### src/rtl/kamus_pkg.sv
// kamus_pkg: shared types for the kamus-v core, including the load/store unit
// operation decode, access sizes and sequencer states.
package kamus_pkg;

    localparam int XLEN = 32;

    typedef enum logic [3:0] {
        OP_NOP = 4'h0,
        OP_ADD = 4'h1,
        OP_SUB = 4'h2,
        OP_AND = 4'h3,
        OP_OR  = 4'h4,
        OP_XOR = 4'h5,
        OP_SLL = 4'h6,
        OP_SRL = 4'h7,
        OP_LB  = 4'h8,
        OP_LH  = 4'h9,
        OP_LW  = 4'hA,
        OP_LBU = 4'hB,
        OP_LHU = 4'hC,
        OP_SB  = 4'hD,
        OP_SH  = 4'hE,
        OP_SW  = 4'hF
    } operation_t;

    typedef enum logic [1:0] {
        MEM_BYTE = 2'd0,
        MEM_HALF = 2'd1,
        MEM_WORD = 2'd2
    } mem_size_t;

    typedef enum logic [2:0] {
        LSU_IDLE     = 3'd0,
        LSU_REQ      = 3'd1,
        LSU_WAIT_RSP = 3'd2,
        LSU_DONE     = 3'd3,
        LSU_DRAIN    = 3'd4
    } lsu_state_t;

    typedef struct packed {
        logic      is_mem;
        mem_size_t size;
        logic      sign;
        logic      store;
    } mem_op_info_t;

    // Non-memory operations come back with is_mem = 0 so the LSU ignores them.
    function automatic mem_op_info_t decode_mem_op(input operation_t op);
        mem_op_info_t info;
        info = '{is_mem: 1'b0, size: MEM_WORD, sign: 1'b0, store: 1'b0};
        case (op)
            OP_LB:   info = '{is_mem: 1'b1, size: MEM_BYTE, sign: 1'b1, store: 1'b0};
            OP_LH:   info = '{is_mem: 1'b1, size: MEM_HALF, sign: 1'b1, store: 1'b0};
            OP_LW:   info = '{is_mem: 1'b1, size: MEM_WORD, sign: 1'b0, store: 1'b0};
            OP_LBU:  info = '{is_mem: 1'b1, size: MEM_BYTE, sign: 1'b0, store: 1'b0};
            OP_LHU:  info = '{is_mem: 1'b1, size: MEM_HALF, sign: 1'b0, store: 1'b0};
            OP_SB:   info = '{is_mem: 1'b1, size: MEM_BYTE, sign: 1'b0, store: 1'b1};
            OP_SH:   info = '{is_mem: 1'b1, size: MEM_HALF, sign: 1'b0, store: 1'b1};
            OP_SW:   info = '{is_mem: 1'b1, size: MEM_WORD, sign: 1'b0, store: 1'b1};
            default: info = '{is_mem: 1'b0, size: MEM_WORD, sign: 1'b0, store: 1'b0};
        endcase
        return info;
    endfunction

    function automatic logic is_aligned(input mem_size_t size, input logic [1:0] addr_lo);
        logic ok;
        case (size)
            MEM_BYTE: ok = 1'b1;
            MEM_HALF: ok = ~addr_lo[0];
            MEM_WORD: ok = (addr_lo == 2'b00);
            default:  ok = 1'b0;
        endcase
        return ok;
    endfunction

endpackage

### src/rtl/kamus_lsu_align.sv
// kamus_lsu_align: lane logic for the LSU. The write side turns a request into
// byte enables plus lane-replicated store data; the read side picks the
// addressed lane out of the returned word and extends it to 32 bits.
module kamus_lsu_align
    import kamus_pkg::*;
(
    input  mem_size_t   i_wr_size,
    input  logic [1:0]  i_wr_addr_lo,
    input  logic [31:0] i_wr_data,
    output logic [3:0]  o_wr_be,
    output logic [31:0] o_wr_data,
    input  mem_size_t   i_rd_size,
    input  logic        i_rd_sign,
    input  logic [1:0]  i_rd_addr_lo,
    input  logic [31:0] i_rd_word,
    output logic [31:0] o_rd_data
);

    logic [31:0] w_rd_shifted;

    // Store lanes: the value is replicated so every lane carries it and the
    // byte enables alone decide which bytes the cache writes.
    always_comb begin
        o_wr_be   = 4'b1111;
        o_wr_data = i_wr_data;
        case (i_wr_size)
            MEM_BYTE: begin
                o_wr_be   = 4'b0001 << i_wr_addr_lo;
                o_wr_data = {4{i_wr_data[7:0]}};
            end
            MEM_HALF: begin
                o_wr_be   = 4'b0011 << i_wr_addr_lo;
                o_wr_data = {2{i_wr_data[15:0]}};
            end
            default: begin
                o_wr_be   = 4'b1111;
                o_wr_data = i_wr_data;
            end
        endcase
    end

    // Load lanes: shift the addressed byte/half down to bit 0, then extend.
    always_comb begin
        w_rd_shifted = i_rd_word >> {i_rd_addr_lo, 3'b000};
        o_rd_data    = i_rd_word;
        case (i_rd_size)
            MEM_BYTE: o_rd_data = {{24{i_rd_sign & w_rd_shifted[7]}}, w_rd_shifted[7:0]};
            MEM_HALF: o_rd_data = {{16{i_rd_sign & w_rd_shifted[15]}}, w_rd_shifted[15:0]};
            default:  o_rd_data = i_rd_word;
        endcase
    end

endmodule

### src/rtl/kamus_lsu_ctrl.sv
// kamus_lsu_ctrl: load/store sequencer between execute and the L1D port.
// One operation in flight at a time; request fields are registered at accept
// and held unchanged until the cache grants.
//
// state    | meaning
// ---------+-----------------------------------------------------------
// IDLE     | no access; may accept a new op
// REQ      | l1d_req_o high, waiting for l1d_gnt_i
// WAIT_RSP | load granted, waiting for l1d_rvalid_i
// DONE     | done_o pulse; may accept the next op back-to-back
// DRAIN    | flushed load, swallow its rvalid before going idle
module kamus_lsu_ctrl
    import kamus_pkg::*;
#(
    parameter int XLEN = 32
) (
    input  logic            clk_i,
    input  logic            rst_ni,
    input  logic            req_valid_i,
    input  operation_t      req_op_i,
    input  logic [XLEN-1:0] req_addr_i,
    input  logic [XLEN-1:0] req_wdata_i,
    input  logic            flush_i,
    output logic            stall_o,
    output logic            done_o,
    output logic [XLEN-1:0] rdata_o,
    output logic            misaligned_o,
    output logic            l1d_req_o,
    output logic            l1d_we_o,
    output logic [XLEN-1:0] l1d_addr_o,
    output logic [3:0]      l1d_be_o,
    output logic [XLEN-1:0] l1d_wdata_o,
    input  logic            l1d_gnt_i,
    input  logic            l1d_rvalid_i,
    input  logic [XLEN-1:0] l1d_rdata_i
);

    lsu_state_t      r_state;
    lsu_state_t      w_state_nxt;
    mem_op_info_t    w_req_info;
    logic            w_req_aligned;
    logic            w_can_accept;
    logic            w_new_op;
    logic            w_accept;
    logic            w_misalign;
    logic            w_load_cplt;
    logic            w_stall;
    logic            w_done;
    logic [3:0]      w_be;
    logic [XLEN-1:0] w_wdata_lane;
    logic [XLEN-1:0] w_rdata_ext;

    mem_size_t       r_size;
    logic            r_sign;
    logic            r_we;
    logic [1:0]      r_addr_lo;
    logic [XLEN-1:0] r_addr;
    logic [3:0]      r_be;
    logic [XLEN-1:0] r_wdata;
    logic [XLEN-1:0] r_rdata;
    logic            r_misaligned;

    assign w_req_info    = decode_mem_op(req_op_i);
    assign w_req_aligned = is_aligned(w_req_info.size, req_addr_i[1:0]);
    assign w_can_accept  = (r_state == LSU_IDLE) || (r_state == LSU_DONE);
    // Flush wins over a new request: nothing is accepted or rejected that cycle.
    assign w_new_op      = w_can_accept && req_valid_i && w_req_info.is_mem && !flush_i;
    assign w_accept      = w_new_op && w_req_aligned;
    assign w_misalign    = w_new_op && !w_req_aligned;
    assign w_load_cplt   = (r_state == LSU_WAIT_RSP) && l1d_rvalid_i && !flush_i;

    kamus_lsu_align u_align (
        .i_wr_size    (w_req_info.size),
        .i_wr_addr_lo (req_addr_i[1:0]),
        .i_wr_data    (req_wdata_i),
        .o_wr_be      (w_be),
        .o_wr_data    (w_wdata_lane),
        .i_rd_size    (r_size),
        .i_rd_sign    (r_sign),
        .i_rd_addr_lo (r_addr_lo),
        .i_rd_word    (l1d_rdata_i),
        .o_rd_data    (w_rdata_ext)
    );

    // State register.
    always_ff @(posedge clk_i or negedge rst_ni) begin
        if (!rst_ni) begin
            r_state <= LSU_IDLE;
        end else begin
            r_state <= w_state_nxt;
        end
    end

    // Next-state decode plus stall/done.
    always_comb begin
        w_state_nxt = r_state;
        w_stall     = 1'b0;
        w_done      = 1'b0;
        case (r_state)
            LSU_IDLE: begin
                w_stall     = w_accept;
                w_state_nxt = w_accept ? LSU_REQ : LSU_IDLE;
            end
            LSU_DONE: begin
                w_done      = 1'b1;
                w_stall     = w_accept;
                w_state_nxt = w_accept ? LSU_REQ : LSU_IDLE;
            end
            LSU_REQ: begin
                w_stall = 1'b1;
                if (flush_i) begin
                    // A granted load still owes us an rvalid; a granted store
                    // simply completes without reporting.
                    w_state_nxt = (l1d_gnt_i && !r_we) ? LSU_DRAIN : LSU_IDLE;
                end else if (l1d_gnt_i) begin
                    w_state_nxt = r_we ? LSU_DONE : LSU_WAIT_RSP;
                end
            end
            LSU_WAIT_RSP: begin
                w_stall = 1'b1;
                if (l1d_rvalid_i) begin
                    // Flush coinciding with rvalid has nothing left to drain.
                    w_state_nxt = flush_i ? LSU_IDLE : LSU_DONE;
                end else if (flush_i) begin
                    w_state_nxt = LSU_DRAIN;
                end
            end
            LSU_DRAIN: begin
                w_stall = 1'b1;
                if (l1d_rvalid_i) begin
                    w_state_nxt = LSU_IDLE;
                end
            end
            default: begin
                w_state_nxt = LSU_IDLE;
            end
        endcase
    end

    // Request latch at accept, load result capture, misaligned pulse.
    always_ff @(posedge clk_i or negedge rst_ni) begin
        if (!rst_ni) begin
            r_size       <= MEM_BYTE;
            r_sign       <= 1'b0;
            r_we         <= 1'b0;
            r_addr_lo    <= 2'b00;
            r_addr       <= '0;
            r_be         <= 4'b0000;
            r_wdata      <= '0;
            r_rdata      <= '0;
            r_misaligned <= 1'b0;
        end else begin
            r_misaligned <= w_misalign;
            if (w_accept) begin
                r_size    <= w_req_info.size;
                r_sign    <= w_req_info.sign;
                r_we      <= w_req_info.store;
                r_addr_lo <= req_addr_i[1:0];
                r_addr    <= {req_addr_i[XLEN-1:2], 2'b00};
                r_be      <= w_be;
                r_wdata   <= w_wdata_lane;
            end
            if (w_load_cplt) begin
                r_rdata <= w_rdata_ext;
            end
        end
    end

    assign stall_o      = w_stall;
    assign done_o       = w_done;
    assign rdata_o      = r_rdata;
    assign misaligned_o = r_misaligned;
    assign l1d_req_o    = (r_state == LSU_REQ);
    assign l1d_we_o     = r_we;
    assign l1d_addr_o   = r_addr;
    assign l1d_be_o     = r_be;
    assign l1d_wdata_o  = r_wdata;

endmodule

### config.mk
export PLATFORM = ihp-sg13g2
export DESIGN_NAME = kamus_lsu_ctrl
export DESIGN_NICKNAME = d
export VERILOG_FILES = /design/src/rtl/kamus_pkg.sv /design/src/rtl/kamus_lsu_align.sv /design/src/rtl/kamus_lsu_ctrl.sv
export SDC_FILE = /design/constraint.sdc
export NUM_CORES = 1
export LEC_CHECK = 0
export BUFFER_PORTS_ARGS = -buffer_cell sg13g2_buf_1
export CAP_MARGIN = 10
export CORE_MARGIN = 20
export CORE_UTILIZATION = 40
export CTS_BUF_LIST = sg13g2_buf_2 sg13g2_buf_4 sg13g2_buf_8
export DETAILED_ROUTE_END_ITERATION = 10
export GPL_ROUTABILITY_DRIVEN = 0
export GPL_TIMING_DRIVEN = 0
export PLACE_DENSITY = 0.62
export SLEW_MARGIN = 10
export SYNTH_ARGS = -nofsm -noshare
export SYNTH_HDL_FRONTEND = slang
export SYNTH_SLANG_ARGS = --single-unit
export TNS_END_PERCENT = 30
### constraint.sdc
create_clock -name clk_i -period 3.4 [get_ports clk_i]
set_input_delay 0.68 -clock clk_i [delete_from_list [all_inputs] [get_ports clk_i]]
set_output_delay 0.68 -clock clk_i [all_outputs]
set_load 0.03 [all_outputs]
==> metrics.yaml <==
syn_inst: 507
taps: 0
timing.setup.tns_ps: 0
firstDrtPassIters: 4
ys_seq_area_share_pct: 53.60
tightest_slew_ps: 415.0
initial_core_util_pct: 41.73
grt_pass1_wl_um: 36570
postCtsSetupRepairBufs: 0
ios: 211
fill_cells: 1352
clock_sinks: 108
ant_nets: 0
die_y_um: 197.1
synthTopCellsByArea: "dfrbpq_1 (54%), mux2_1 (14%), a22oi_1 (5.4%), o21ai_1 (3.5%), nand2_1 (3.1%)"
seq_area_um2: 5291
worst-path-max-fanout: 8
p_leak_nw: 792.5
rsz0062_at_grt: "false"
placedCellCount: 760
fin_cells: 781
first_global_vias: 5023
yosysTopAreaCell: "dfrbpq_1"
power_density_nw_per_um2: 356.6
crit_arrival_ps: 2110
groute.usage.overall_pct: 8.433
worstSkewPairLatency_ps: 240
antenna_found_initial: 0
ys_seq_elements: 108
synth_area_per_cell_um2: 19.47
start_kind: "input pin"
dr_total_vias: 4640
status: "finished, violations left"
cts_tree: "done"
hold_class: "reg2reg"
grt.overflow.total: 0
wl_per_cell_um: 31.61
cts_resized: 0
core_um2: 23660
area.growth.synth_to_final_pct: 22.88
multi_input_area_um2: 3701
maxCapViolCount: 0
numPortBuffers: 207
ir_drop_mv: 3.536
cts-buffers-inserted: 17
clockBufferDepth: 2
dieArea_um2: 38850
yosysUniqueCellTypes: 34
crit_type: "in2out"
report.final.slew_viol_count: 0
period_minus_slack_ps: 2786
syn-cell-area_um2: 9872
drt_iter0_drc: 176
setup_viol: 0
chipWidth_um: 197.1
postRouteWirelength_um: 24680
cts-htree-levels: 4
clk_pin_slew_ps: 30
insertedDiodeCount: 0
nNetsFinal: 885
vias_per_cell: 5.941
netlist.area_leader.share_pct: 53.60
worst-endpoint-required_ps: 2720
max_slew_margin_pct: 83.45
hold_viol: 0
synth_ff_type: "dfrbpq_1"
worstSetupEndpointType: "output pin"
rows: 40
drv_fanout: 1
period_share_pct: 81.93
drc: 0
clock-root-buffer: "buf_8"
holdWs_ps: 281.6
drive_gt1_share_pct: 6.274
max_freq_ghz: 0.3590
ys_warn_count: 1
ctsHoldBuffers: 0
grt_start_max_net_pins: 17
violations: "fanout limit"
fin_skew_ps: 3.305
dp_hpwl_um: 20700
cell families (layout without fill, tap and decap cells):
logic type	count (synthesis)	count (layout)	share of synthesized area [%]
mux	76	76	14.17
buf+inv	81	354	8.842
other cells	1	2	0.07353
xor+xnor	4	4	0.5882
simple gates	125	125	10.99
flops	108	108	53.60
compound gates	112	112	11.73
Yosys cell counts, drive strengths merged, types with 10 or more instances:
cell type / n
nor2: 23
inv: 39
o21ai: 38
dfrbpq: 108
buf: 42
nand2b: 12
a22oi: 49
nand2: 43
a21oi: 14
nand3: 12
mux2: 75
nand4: 10
stage by stage:
stage	instance area (µm²)	util [%]	setup WS (ps)	total power, mW
floorplan	9879	-	1185	3.227
finish	12130	51.27	614.4	4.326
CTS	12130	51.27	578.1	4.367
detailed placement	11710	49.49	585.9	3.689
global route	12130	51.27	465.5	4.521
global placement	11380	48.11	-22.51	3.663
layer usage:
| layer | vias to the layer above | GRT usage [%] | share of wire, % | wire length (µm) |
|---|---|---|---|---|
| Metal4 | 2 | 0.1255 | 1.8 | 437 |
| Metal2 | 2149 | 19.64 | 49 | 12120 |
| Metal3 | 84 | 14.52 | 49 | 12130 |
| Metal5 | - | 0 | 0.0041 | 1 |
| Metal1 | 2405 | - | - | - |
worst paths after layout:
| path | start | end | slack, ps | cells after the start |
|---|---|---|---|---|
| max | req_addr_i[0] | stall_o | 610 | 12 |
| min | rdata_o[5] | rdata_o[5] | 280 | 2 |
| max reg2reg | r_state[2] | rdata_o[25] | 1880 | 10 |
| min reg2reg | rdata_o[5] | rdata_o[5] | 280 | 2 |
| max in group asynchronous | rst_ni | rdata_o[23] | 1880 | 5 |
| min in group asynchronous | rst_ni | l1d_wdata_o[8] | 870 | 2 |
where the power goes:
group	switching, mW	internal [mW]
clock network	0.300	0.368
logic	0.804	0.448
registers	0.135	2.27
cells in the final DEF (no fill, tap or decap), types with 4 or more instances in the layout:
cell type and instances:
nor2_1 21, o21ai_1 38, dfrbpq_1 108, a21oi_1 13
a21o_1 6, nand3b_1 6, buf_16 4, xnor2_1 4
buf_2 6, a22oi_1 49, nand4_1 10, nand2_1 42
buf_4 4, buf_8 27, nand2b_1 12, mux2_1 75
nand3_1 12, a221oi_1 4, and2_1 4, nor2b_1 5
inv_1 43, buf_1 270
registers in the layout (all words and copies together) (netlist names):
signal        cells
r_addr_lo         2
rdata_o          32
l1d_we_o          1
r_size            2
misaligned_o      1
l1d_addr_o       30
l1d_be_o          4
r_state           3
l1d_wdata_o      32
r_sign            1
critical path, cell delays in order:
cell and delay [ps]:
buf_1 120, mux2_1 150, o21ai_1 120, a21o_2 110, buf_8 70, buf_1 170
nand2_2 100, buf_8 120, buf_16 90, buf_1 160, nand2_1 60, buf_1 150
cell type report:
type | count | area share, %
plain buffers | 42 | 5.444
clock buffers | 17 | 3.305
clock inverters | 4 | 0.1795
inverters | 39 | 1.750
multi-input cells | 317 | 30.51
flip-flops and latches | 108 | 43.61
tie cells | 2 | 0.1197
repair buffers | 252 | 15.08
Note: power is estimated with default switching activity, not from simulation.
